`src/rtl/pic_control_gen2.sv`:
```
// rtl/pic_control_gen2.sv - 8259-style programmable interrupt controller with rotating priority
// Init word sequencing, edge/level request capture, two-pulse acknowledge and EOI handling.
module pic_control_gen2 #(
  parameter int NUM_IRQ = 8,
  parameter int IDX_W   = $clog2(NUM_IRQ)
) (
  input  logic               clk,
  input  logic               reset_n,
  input  logic [NUM_IRQ-1:0] irq,
  input  logic               wr_en,
  input  logic               wr_addr,
  input  logic [15:0]        wr_data,
  input  logic               rd_en,
  input  logic               rd_addr,
  output logic [15:0]        rd_data,
  output logic               int_out,
  input  logic               inta,
  output logic [7:0]         vector,
  output logic               vector_valid
);

  typedef enum logic [1:0] {INIT_READY, W_ICW2, W_ICW3, W_ICW4} init_state_t;
  typedef enum logic {ACK_IDLE, ACK1} ack_state_t;

  init_state_t        init_state;
  ack_state_t         ack_state;
  logic [NUM_IRQ-1:0] imr, irr, isr, irq_q;
  logic [NUM_IRQ-1:0] irr_next, isr_next;
  logic [7:0]         base;
  logic [IDX_W-1:0]   rot_base, ack_idx;
  logic               aeoi, auto_rot, ltim, sngl, ic4, read_isr, ack_spur;

  // Highest-priority set bit of v, scanning upward from rb+1 with wrap; MSB flags "found".
  function automatic logic [IDX_W:0] pick(input logic [NUM_IRQ-1:0] v,
                                          input logic [IDX_W-1:0] rb);
    logic [IDX_W:0]   r;
    logic [IDX_W-1:0] j;
    r = '0;
    for (int k = NUM_IRQ - 1; k >= 0; k--) begin
      j = rb + IDX_W'(k + 1);
      if (v[j]) r = {1'b1, j};
    end
    return r;
  endfunction

  logic [IDX_W:0]   cand_pick, isr_pick;
  logic             cand_found, isr_found, cand_ok;
  logic [IDX_W-1:0] cand_idx, isr_idx, cand_rank, isr_rank;

  assign cand_pick  = pick(irr & ~imr, rot_base);
  assign isr_pick   = pick(isr, rot_base);
  assign cand_found = cand_pick[IDX_W];
  assign cand_idx   = cand_pick[IDX_W-1:0];
  assign isr_found  = isr_pick[IDX_W];
  assign isr_idx    = isr_pick[IDX_W-1:0];
  assign cand_rank  = cand_idx - rot_base - IDX_W'(1);
  assign isr_rank   = isr_idx - rot_base - IDX_W'(1);
  assign cand_ok    = cand_found && (!isr_found || (cand_rank < isr_rank));

  logic             ready, wr_cmd, is_icw1, is_ocw1, is_ocw2, is_ocw3, is_icw_n;
  logic             ns_eoi, sp_eoi, ack_go, ack_fin, aeoi_clr;
  logic [2:0]       ocw2_cmd;
  logic [IDX_W-1:0] lvl;
  logic             unused_ok;

  assign ready     = (init_state == INIT_READY);
  assign wr_cmd    = wr_en && !wr_addr;
  assign is_icw1   = wr_cmd && wr_data[4];
  assign is_ocw2   = wr_cmd && (wr_data[4:3] == 2'b00) && ready;
  assign is_ocw3   = wr_cmd && (wr_data[4:3] == 2'b01) && ready;
  assign is_ocw1   = wr_en && wr_addr && ready;
  assign is_icw_n  = wr_en && wr_addr && !ready;
  assign ocw2_cmd  = wr_data[7:5];
  assign lvl       = wr_data[8 +: IDX_W];
  assign ns_eoi    = is_ocw2 && ((ocw2_cmd == 3'b001) || (ocw2_cmd == 3'b101)) && isr_found;
  assign sp_eoi    = is_ocw2 && ((ocw2_cmd == 3'b011) || (ocw2_cmd == 3'b111));
  assign ack_go    = inta && ready && (ack_state == ACK_IDLE);
  assign ack_fin   = inta && ready && (ack_state == ACK1);
  assign aeoi_clr  = ack_fin && aeoi && !ack_spur;
  assign unused_ok = ^wr_data;

  // EOI clears land before the acknowledge sets, so a same-cycle hit on one bit leaves it set.
  always_comb begin
    isr_next = isr;
    if (ns_eoi) isr_next[isr_idx] = 1'b0;
    if (sp_eoi) isr_next[lvl] = 1'b0;
    if (ack_go && cand_found) isr_next[cand_idx] = 1'b1;
    if (aeoi_clr) isr_next[ack_idx] = 1'b0;
  end

  always_comb begin
    irr_next = irr;
    if (ack_go && cand_found) irr_next[cand_idx] = 1'b0;
    if (ltim) irr_next = irq;
    else      irr_next = irr_next | (irq & ~irq_q);
  end

  always_ff @(posedge clk) begin
    if (!reset_n) begin
      init_state   <= INIT_READY;
      ack_state    <= ACK_IDLE;
      imr          <= '1;
      irr          <= '0;
      isr          <= '0;
      irq_q        <= '0;
      base         <= '0;
      rot_base     <= IDX_W'(NUM_IRQ - 1);
      ack_idx      <= '0;
      ack_spur     <= 1'b0;
      aeoi         <= 1'b0;
      auto_rot     <= 1'b0;
      ltim         <= 1'b0;
      sngl         <= 1'b0;
      ic4          <= 1'b0;
      read_isr     <= 1'b0;
      int_out      <= 1'b0;
      vector       <= '0;
      vector_valid <= 1'b0;
      rd_data      <= '0;
    end else begin
      irq_q        <= irq;
      vector_valid <= 1'b0;
      if (rd_en)
        rd_data <= rd_addr ? 16'(imr) : (read_isr ? 16'(isr) : 16'(irr));
      if (is_icw1) begin
        init_state <= W_ICW2;
        ack_state  <= ACK_IDLE;
        ltim       <= wr_data[3];
        sngl       <= wr_data[1];
        ic4        <= wr_data[0];
        imr        <= '0;
        isr        <= '0;
        irr        <= '0;
        aeoi       <= 1'b0;
        auto_rot   <= 1'b0;
        rot_base   <= IDX_W'(NUM_IRQ - 1);
        read_isr   <= 1'b0;
        ack_spur   <= 1'b0;
        int_out    <= 1'b0;
      end else begin
        isr <= isr_next;
        irr <= irr_next;
        if (is_icw_n) begin
          case (init_state)
            W_ICW2: begin
              base <= wr_data[7:0];
              if (!sngl)    init_state <= W_ICW3;
              else if (ic4) init_state <= W_ICW4;
              else          init_state <= INIT_READY;
            end
            W_ICW3: init_state <= ic4 ? W_ICW4 : INIT_READY;
            W_ICW4: begin
              aeoi       <= wr_data[1];
              init_state <= INIT_READY;
            end
            default: ;
          endcase
        end
        if (is_ocw1) imr <= wr_data[NUM_IRQ-1:0];
        if (is_ocw3 && wr_data[1]) read_isr <= wr_data[0];
        if (is_ocw2) begin
          case (ocw2_cmd)
            3'b101:         if (isr_found) rot_base <= isr_idx;
            3'b111, 3'b110: rot_base <= lvl;
            3'b100:         auto_rot <= 1'b1;
            3'b000:         auto_rot <= 1'b0;
            default: ;
          endcase
        end
        if (ack_go) begin
          ack_idx   <= cand_found ? cand_idx : IDX_W'(NUM_IRQ - 1);
          ack_spur  <= !cand_found;
          ack_state <= ACK1;
        end
        if (ack_fin) begin
          vector       <= {base[7:IDX_W], ack_idx};
          vector_valid <= 1'b1;
          ack_state    <= ACK_IDLE;
          if (aeoi && auto_rot && !ack_spur) rot_base <= ack_idx;
        end
        int_out <= ready && (ack_state == ACK_IDLE) && !ack_go && cand_ok;
      end
    end
  end

endmodule

```
`config.mk`:
```
export PLATFORM = ihp-sg13g2
export DESIGN_NAME = pic_control_gen2
export DESIGN_NICKNAME = d
export VERILOG_FILES = /design/src/rtl/pic_control_gen2.sv
export SDC_FILE = /design/constraint.sdc
export NUM_CORES = 1
export LEC_CHECK = 0
export ABC_CLOCK_PERIOD_IN_PS = 5560
export BUFFER_PORTS_ARGS = -buffer_cell sg13g2_buf_2
export CORE_UTILIZATION = 65
export DETAILED_ROUTE_END_ITERATION = 8
export GPL_TIMING_DRIVEN = 1
export HOLD_SLACK_MARGIN = 0.02
export PLACE_DENSITY = 0.85
export SYNTH_ARGS = -nofsm -noshare
export SYNTH_HDL_FRONTEND = slang
export SYNTH_SLANG_ARGS = --single-unit
```
`constraint.sdc`:
```
create_clock -name clk -period 5.56 [get_ports clk]
set_clock_uncertainty 0.2 [all_clocks]
set_input_delay 0 -clock clk [delete_from_list [all_inputs] [get_ports clk]]
set_output_delay 0 -clock clk [all_outputs]
set_load 0.005 [all_outputs]
```
; Yosys cells after proc, flatten, opt, wreduce, memory -nomap -nowiden
; Index checks and enable logic that the tools add are counted.
[classes]
n_addsub = 11
n_bitwise = 17
muxes = 79
n_reduce_logical = 56
order_cmp = 17
n_eq_ne = 10
[ops]
columns = cell, n
row1 = two-way mux 8 bit, 10
row2 = two-way mux 4 bit, 16
row3 = bitwise AND 8 bit, 6
row4 = binary-select mux 1 bit (select 3 bit), 16
row5 = < comparator 3 x 4 -> 1 bit (second input constant), 12
row6 = inverter 8 bit, 6
row7 = logical AND 1 bit, 29
row8 = two-way mux 1 bit, 23
row9 = bitwise OR 8 bit, 2
row10 = two-way mux 3 bit, 5
row11 = adder 3 bit (second input constant), 4
row12 = demux 1 bit (select 3 bit), 4
row13 = equality test 3 bit (second input constant), 4
row14 = >= comparator 3 x 1 -> 1 bit (second input constant), 4
row15 = AND reduction 2 bit, 6
row16 = adder 3 x 2 -> 3 bit (second input constant), 2
row17 = logical NOT 1 bit, 6
row18 = one-hot mux 2 bit (3 select lines), 1
row19 = one-hot mux 3 bit (2 select lines), 1
row20 = nonzero test 2 bit, 3
row21 = subtractor 3 x 1 -> 3 bit (second input constant), 2
row22 = subtractor 3 bit, 2
row23 = equality test 2 x 1 -> 1 bit (second input constant), 2
row24 = equality test 2 bit (second input constant), 2
row25 = 15 further kinds, 22
[word_totals]
out_inout_bits = 26
wordCells = 211
register_bits = 82
inputBits = 31

; Logic depth before layout (Yosys ltp)
; Gate-level depths: netlist of the first run.
[logic_depth]
depth_word = 23
depth_mapped = 15
depth_no_buf = 11

; Worst setup path before layout of the first run
; OpenSTA, ideal clock, no wires.
[synth_timing]
kind = reg2reg
from = reg rot_base[0]
to = reg int_out
setup_slack_ps = 3397
setup_ps = 126
path_buffers = 2
required_ps = 5234
path_stages_with_launch = 14
synth_period_minus_slack_ps = 2163
arrival_ps = 1837
cell_sequence = dfrbpq_1 > buf_16 > and2_2 > xnor2_1 > buf_8 > mux2_1 > or3_1 > a22oi_1 > nor2_2 > nor4_2 > o21ai_1 > mux2_1 > a221oi_1 > nor4_2
[synth_via]
elab_chain_cells = 16
elab_cells_between_ends = 64
cone_classes = add/sub (11) / order compare (1) / mux (48) / reduce/logical (4)
[synth_lines]
columns = element, line_no
row1 = "start, declared", 30  ; logic [IDX_W-1:0] rot_base, ack_idx;
row2 = "start signal, assigned", 107  ; rot_base <= IDX_W'(NUM_IRQ - 1);
row3 = "start signal, assigned", 136  ; rot_base <= IDX_W'(NUM_IRQ - 1);
row4 = "start signal, assigned", 163  ; 3'b101: if (isr_found) rot_base <= isr_idx;
row5 = adder 3 bit or binary-select mux 1 bit (select 3 bit) (tied branches), "40, 41"
row6 = binary-select mux 1 bit (select 3 bit) or two-way mux 1 bit (tied branches), 41  ; if (v[j]) r = {1'b1, j};
row7 = two-way mux 1 bit (not written as such) or two-way mux 4 bit (tied branches), 41
row8 = two-way mux 4 bit (7 in series), 41
row9 = subtractor 3 bit (on tied branches), "56, 57"
row10 = subtractor 3 x 1 -> 3 bit (on tied branches), "56, 57"
row11 = < comparator 3 bit, 58  ; assign cand_ok = cand_found && (!isr_found || (cand_rank < isr_rank));
row12 = logical OR 1 bit, 58
row13 = logical AND 1 bit (*), 58
row14 = logical AND 1 bit (*), 181  ; int_out <= ready && (ack_state == ACK_IDLE) && !ack_go && cand_ok;
row15 = "end signal, assigned", 181
row16 = "end, declared", 16  ; output logic int_out,
; Every way passes the cells marked *; elsewhere a longest branch is shown, timed or not. The select of a mux whose other input is x is not followed.
; A chain may end at the register's enable or synchronous reset.

; Worst setup path in the final report of the first run
[layout_timing]
from = reg rot_base[0]
to = reg rot_base[2]
[layout_via]
elab_chain_cells = 15
elab_cells_between_ends = 36
cone_classes = add/sub (7) / mux (29)
[layout_lines]
columns = element, line_no
row1 = adder 3 bit or binary-select mux 1 bit (select 3 bit) (tied branches), "40, 41"
row2 = binary-select mux 1 bit (select 3 bit) or two-way mux 1 bit (tied branches), 41
row3 = two-way mux 1 bit (not written as such) or two-way mux 4 bit (tied branches), 41
row4 = two-way mux 4 bit (6 in series), 41
row5 = two-way mux 4 bit (*), 41
row6 = two-way mux 3 bit (*), 163
row7 = one-hot mux 3 bit (2 select lines) (*), 162  ; case (ocw2_cmd)
row8 = two-way mux 3 bit (*), 161  ; if (is_ocw2) begin
row9 = two-way mux 3 bit, 179  ; if (aeoi && auto_rot && !ack_spur) rot_base <= ack_idx;
row10 = two-way mux 3 bit (*), 175  ; if (ack_fin) begin
; Marked as above.

==> impl_metrics.yaml, run 1 <==
run_status:
  outcome: "finished, violations left"
  violations: "fanout limit"
synth:
  ys_types: 45
  ys.warnings.count: 1
  syn_area_um2: 11170
  synthFlopType: "dfrbpq_1"
  synth_area_per_cell_um2: 14.56
  syn_inst: 767
  seq_area_frac_synth_pct: 31.14
  ys_ff_latch: 71
final_layout:
  final_cell_area_um2: 12740
  post-route-util_pct: 75.92
  ff_latch_area_um2: 3478
  multi_input_area_um2: 6561
  nets: 955
  diodes: 0
  area_delta_synth_final_pct: 14.03
  drive_gt1_share_pct: 8.700
  nFillCells: 693
die:
  die_y_um: 166.1
  floorplan.die.width_um: 166.1
  core_um2: 16780
  pin_count: 57
  tap_cells: 0
  initial_core_util_pct: 66.58
  rows: 34
  die-area_um2: 27590
critical_path:
  critPathLaunchType: "register"
  required_ns: 5.58
  crit_path_end_kind: "register"
  crit_fanout: 8
  startpoint: "rot_base[0]$_SDFF_PP1_"
  reg2reg_from: "rot_base[0]$_SDFF_PP1_"
  r2r_end: "rot_base[2]$_SDFF_PP1_"
  cp.arrival_ns: 3.62
  r2r_cells: 16
  r2r_slack_ns: 1.96
  crit_type: "reg2reg"
grt:
  first_global_vias: 6136
  overflow: 0
  grt_usage_pct: 12.33
  grt_first_pass_wirelength_mm: 40.30
  antenna_found_initial: 0
  grt_start_max_net_pins: 17
min_path:
  hp-class: "in2reg"
  hp-start: "rd_en"
  holdPathEnd: "rd_data[2]$_SDFFE_PN0P_"
  worstHoldPathCells: 5
timing:
  slew_headroom_pct: 83.12
  finalSetupTns_ns: 0
  rsz0062_at_grt: "no"
  max_slew.worst_pin.slew_ns: 0.4233
  post-route-period-util_pct: 64.81
  finalHoldViolations: 0
  drv_slew: 0
  fin_crit_ns: 3.603
  drv_fanout: 1
  setup_viol: 0
  fmax_mhz: 277.5
clock_network:
  cts_tree: "done"
  cts_root_buf: "buf_4"
  cts.sinks: 71
  postCtsSetupRepairBufs: 0
  numCtsBuffers: 17
  clkTransAtPathRegs_ns: 0.03
  cts_max_level: 4
  clock_latency_ns: 0.34
  cts_max_path_buffers: 2
place:
  placed_cell_area_um2: 11530
  dp_hpwl_mm: 18.93
  place_congestion: 0.4890
  portBuffers: 43
power:
  sw_frac_of_total_pct: 21.92
  ir_drop_mv: 2.825
  p_total_w: 0.001339
  p_int_w: 0.001045
  p_switching_w: 0.0002934
  powerDensity_nw_per_um2: 105.1
  power_leakage_nw: 342.1
  power_frac_seq_pct: 54.6
  comb_power_share_pct: 18.0
  p_clk_share_pct: 27.4
drt:
  routedWlPerCell_um: 27.32
  drc: 0
  ant_nets: 0
  drt-initial-drc-count: 636
  routed_via_density: 6.897
  wl_mm: 25.43
  drt_pass1_iterations: 5
  dr_total_vias: 6421
run:
  cap_violations: 0
worst max-delay path by stage:
stage,cells after the start,endpoint
global route,16,rot_base[2]$_SDFF_PP1_
finish,16,rot_base[2]$_SDFF_PP1_
floorplan,13,int_out$_SDFF_PP0_
global placement,14,int_out$_SDFF_PP0_
CTS,16,rot_base[2]$_SDFF_PP1_
detailed placement,14,int_out$_SDFF_PP0_
logic make-up (layout without fill, tap and decap cells):
logic type	count (synthesis)	count (layout)	synth area share, %
other	2	79	0.1299
XOR/XNOR	3	3	0.3898
multiplexers	57	57	13.40
buffers and inverters	104	191	10.01
AO/OA/AOI/OAI	183	183	17.27
flip-flops	71	71	31.14
AND/OR/NAND/NOR	347	347	27.66
synthesized netlist by cell type (13+ instances only):
cell type	number	area (um^2)
nand2_1	76	551.6
dfrbpq_1	71	3478
a21oi_1	68	616.9
nor2_1	61	442.7
buf_1	51	370.1
nor2b_1	47	426.4
nand2b_1	42	381.0
o21ai_1	39	353.8
a22oi_1	33	358.0
and2_1	33	299.4
mux2_1	32	580.6
a221oi_1	29	420.9
mux4_1	23	876.4
nand3_1	18	163.3
buf_2	16	145.2
nor3_1	16	145.2
inv_1	15	81.65
a21o_1	13	165.1
stage by stage:
stage / std cells / worst slack (ns) / hold slack [ns]
after floorplan: 844 / 3.397 / -0.1135
after global placement: 858 / 2.580 / -0.03642
after detailed placement: 858 / 2.468 / -0.03468
after CTS: 931 / 2.014 / 0.02111
after global routing: 931 / 1.811 / 0.02173
final: 931 / 1.957 / 0.04047
cell usage in the layout, fill, tap and decap left out, types with 3 or more instances in the layout:
cell / netlist / routed
nand3b_1: 8 / 8
a21oi_1: 68 / 68
nand2b_1: 42 / 42
tielo: 1 / 8
or3_1: 4 / 4
nor3_2: 3 / 3
nor4_2: 3 / 3
mux2_1: 32 / 32
o21ai_1: 39 / 39
buf_1: 51 / 57
tiehi: 1 / 71
and3_1: 6 / 6
a221oi_1: 29 / 29
or2_1: 8 / 8
nand3_1: 18 / 18
nor2b_1: 47 / 47
nand4_1: 7 / 7
nor4_1: 3 / 3
dlygate4sd3_1: 0 / 47
dfrbpq_1: 71 / 71
and2_1: 33 / 33
a21o_1: 13 / 13
buf_8: 3 / 16
inv_1: 15 / 24
mux4_1: 23 / 23
nor3_1: 16 / 16
nor2b_2: 3 / 3
buf_2: 16 / 43
a22oi_1: 33 / 33
nor2_1: 61 / 61
nand2_1: 76 / 76
flip-flops by register name (all words and copies together), names as in the netlist:
signal,flops
ltim,1
vector,8
init_state,2
ack_state,1
isr,8
ack_idx,3
rd_data,8
vector_valid,1
irr,8
irq_q,8
auto_rot,1
ic4,1
aeoi,1
ack_spur,1
rot_base,3
read_isr,1
sngl,1
imr,8
base,5
int_out,1
timing repair:
action | 4_1_cts | 5_1_grt
resized for setup | 0 | 0
hold buffers | 47 | 0
hold endpoints to repair | 71 | 0
final cells by class:
type / count / share of cell area (%)
Clock inverter: 9 / 0.3846
Inverter: 18 / 0.8973
Clock buffer: 17 / 3.076
Tie cell: 79 / 4.501
Multi-Input combinational cell: 590 / 51.50
Sequential cell: 71 / 27.30
Timing Repair Buffer: 147 / 12.33
routing by layer:
metal   wire [um]  track usage, %
Metal2      12880           33.61
Metal3      10220           16.98
Metal4       2279          0.8707
Metal5         49               0
power groups by stage:
stage               Clock [W]  Sequential (W)  Combinational [W]
global placement            0        0.000735           0.000202
detailed placement          0        0.000736           0.000211
floorplan                   0        0.000727           0.000175
global route         0.000391        0.000733           0.000259
finish               0.000367        0.000731           0.000241
CTS                  0.000369        0.000730           0.000232
worst max-delay path, stage by stage (launching register included):
cell and delay, ns:
dfrbpq_1 0.31, buf_1 0.28, buf_1 0.22, buf_1 0.21, nor2b_1 0.16, o21ai_1 0.11
and2_1 0.09, or4_1 0.18, a221oi_1 0.30, o21ai_1 0.16, a21oi_2 0.15, o21ai_1 0.08
a221oi_1 0.13, dlygate4sd3_1 0.42, nand2_1 0.05, dlygate4sd3_1 0.38, nand4_1 0.05
Power figures use the tool's default switching activity.
==> run 2, diff against run 1 <==
==> config.mk (replaced) <==
export PLATFORM = ihp-sg13g2
export DESIGN_NAME = pic_control_gen2
export DESIGN_NICKNAME = d
export VERILOG_FILES = /design/src/rtl/pic_control_gen2.sv
export SDC_FILE = /design/constraint.sdc
export NUM_CORES = 1
export LEC_CHECK = 0
export ABC_AREA = 1
export ABC_CLOCK_PERIOD_IN_PS = 3290
export BUFFER_PORTS_ARGS = -buffer_cell sg13g2_buf_2
export CORE_UTILIZATION = 54
export DETAILED_ROUTE_END_ITERATION = 8
export GPL_TIMING_DRIVEN = 1
export HOLD_SLACK_MARGIN = 0.02
export PLACE_DENSITY = 0.76
export SYNTH_ARGS = -nofsm -noshare
export SYNTH_HDL_FRONTEND = slang
export SYNTH_SLANG_ARGS = --single-unit
==> constraint.sdc (replaced) <==
create_clock -name clk -period 3.29 [get_ports clk]
set_clock_uncertainty 0.2 [all_clocks]
set_input_delay 0 -clock clk [delete_from_list [all_inputs] [get_ports clk]]
set_output_delay 0 -clock clk [all_outputs]
set_load 0.005 [all_outputs]
==> run 2 against run 1 <==
- the flow still finishes with violations (fanout limit)
- sequential cell count stayed put
- global-route usage down 1.5 points
- critical path type unchanged
- clock power is 71% higher
- total power grew 67%
==> impl_metrics.yaml, run 2 <==
grt:
  first_global_vias: 5221
  overflow: 0
  grt_start_max_net_pins: 17
  antenna_found_initial: 0
  grt_first_pass_wirelength_mm: 33.34
  grt_usage_pct: 10.78
timing:
  drv_slew: 0
  post-route-period-util_pct: 80.53
  slew_headroom_pct: 82.08
  fin_crit_ns: 2.649
  drv_fanout: 1
  rsz0062_at_grt: "no"
  finalSetupTns_ns: 0
  setup_ws_ns: 0.6407
  finalHoldViolations: 0
  fmax_mhz: 377.5
  max_slew.worst_pin.slew_ns: 0.4492
  setup_viol: 0
power:
  p_total_w: 0.002240
  ir_drop_mv: 3.012
  powerDensity_nw_per_um2: 202.1
  power_leakage_nw: 377.5
synth:
  synth_area_per_cell_um2: 12.45
  synthTopCellsByArea: "dfrbpq_1 38%, nand2_1 10%, nand3_1 8.1%, a21oi_1 7.5%, o21ai_1 6.2%"
  seq_area_frac_synth_pct: 38.21
  synthFlopType: "dfrbpq_1"
  syn_area_um2: 9103
  ys_types: 35
  ys_ff_latch: 71
  syn_inst: 731
  synth_common_cells: "130 x nand2_1, 97 x inv_1, 81 x nand3_1"
  ys.warnings.count: 1
  yosys.area.top_type: "dfrbpq_1"
  synth_top_area_share_pct: 38.21
  synth.most_common_cell: "nand2_1"
final_layout:
  final_cell_area_um2: 11090
  diodes: 0
  final_common_cell: "nand2_1"
  area_delta_synth_final_pct: 21.81
  nFillCells: 814
  fin_cells: 921
  nets: 945
  drive_gt1_share_pct: 12.70
  final_cell_mix: "130 x nand2_1, 106 x inv_1, 81 x nand3_1, 75 x a21oi_1"
clock_network:
  numCtsBuffers: 17
  clock_latency_ns: 0.34
  cts_max_level: 4
  cts_max_path_buffers: 2
  cts.sinks: 71
  clkTransAtPathRegs_ns: 0.03
  cts_root_buf: "buf_4"
  cts_tree: "done"
  post_cts_resized: 0
drt:
  routedWlPerCell_um: 22.42
  drt_pass1_iterations: 5
  drc: 0
  routed_via_density: 5.873
  wl_mm: 20.65
  drt-initial-drc-count: 489
  dr_total_vias: 5409
  ant_nets: 0
critical_path:
  required_ns: 3.28
  cp_slowest_cell: "xnor2_1"
  crit_chain: "buf_1 -> xnor2_1 -> buf_1 -> nand2_1 -> nand2_1 -> nor2_1 -> nor2_2 -> nand3_1 -> nand2_1 -> nand2_1 -> nand2_1 -> nand2_1 -> nand2_2 -> nand2_2 -> nand2_2 -> nand2_2 -> and2_1 -> nand2_1 -> nand3_1 -> a221oi_1"
  cp_common_cell: "nand2_1"
  critPathLaunchType: "register"
  reg2reg_from: "rot_base[1]$_SDFF_PP1_"
  path_delay_family: "simple AND/OR/NAND/NOR gates"
  crit_type: "reg2reg"
  crit_path_end_kind: "register"
  crit_buf_inv: 2
  startpoint: "rot_base[1]$_SDFF_PP1_"
  crit_fanout: 8
  slowest_delay_ns: 0.34
  cp.arrival_ns: 2.64
place:
  dp_hpwl_mm: 15.69
  dp.cells: 849
  dp_slack_ns: 0.6927
  placed_cell_area_um2: 9896
  portBuffers: 43
  place_congestion: 0.5039
min_path:
  hp-class: "in2reg"
  hp-start: "irq[7]"
die:
  die-area_um2: 27170
  die_y_um: 164.8
  pin_count: 57
  floorplan.die.width_um: 164.8
  rows: 33
  tap_cells: 0
  core_um2: 16110
  initial_core_util_pct: 56.52
run_status:
  violations: "fanout limit"
  outcome: "finished, violations left"
run:
  cap_violations: 0
-- run 2: path summary, 6_finish.rpt --
check	endpoint	slack, ns	depth (start not counted)
setup / recovery	isr[1]$_SDFF_PP0_	0.64	20
hold / removal	irr[7]$_SDFF_PP0_	0.04	4
setup reg to reg	isr[1]$_SDFF_PP0_	0.64	20
hold reg to reg	vector[3]$_SDFFE_PN0P_	0.09	2
-- run 2: cell type report --
type                    count  area, um^2  share of cell area, %
multi-input cells         518        4625                  41.71
flip-flops and latches     71        3478                  31.37
repair buffers            121        1374                  12.39
inverters                 106       596.9                  5.384
tie cells                  79       573.4                  5.171
clock buffers              17       391.9                  3.535
clock inverters             9       48.99                 0.4418
-- run 2: cells by family (layout without fill, tap and decap cells) --
| family | after synthesis | after routing | synth area share (%) |
|---|---|---|---|
| xor gates and xnor gates | 8 | 8 | 1.276 |
| DFF | 71 | 71 | 38.21 |
| and+or+nand+nor | 343 | 343 | 31.61 |
| buffers and inverters | 140 | 253 | 10.82 |
| AOI/OAI and AO/OA | 167 | 167 | 17.91 |
| other | 2 | 79 | 0.1595 |
-- run 2: stage by stage --
step / hold WS (ns) / util (%)
floorplan: -0.1206 / -
global placement: -0.04762 / 61.44
detailed placement: -0.04447 / 61.44
CTS: 0.02001 / 68.84
global route: 0.03639 / 68.84
finish: 0.04149 / 68.84
-- run 2: power by group --
group          switching, W  internal (W)
logic              0.000225      0.000142
clock network      0.000255      0.000375
registers         0.0000272       0.00122
-- run 2: worst min-delay path, delay by kind of cell --
kind / cells / cell delay, ns
buffers and inverters: 2 / 0.44
AO/OA/AOI/OAI: 2 / 0.09
-- run 2: what timing repair did --
item | in CTS | in global routing
setup buffers | 0 | 0
hold buffers | 46 | 0
hold endpoints to repair | 71 | 0
-- run 2: layer usage --
metal   wire, um  track usage [%]
Metal2     10700            28.21
Metal3      8432            15.82
Metal4      1444           0.4715
Metal5        72                0
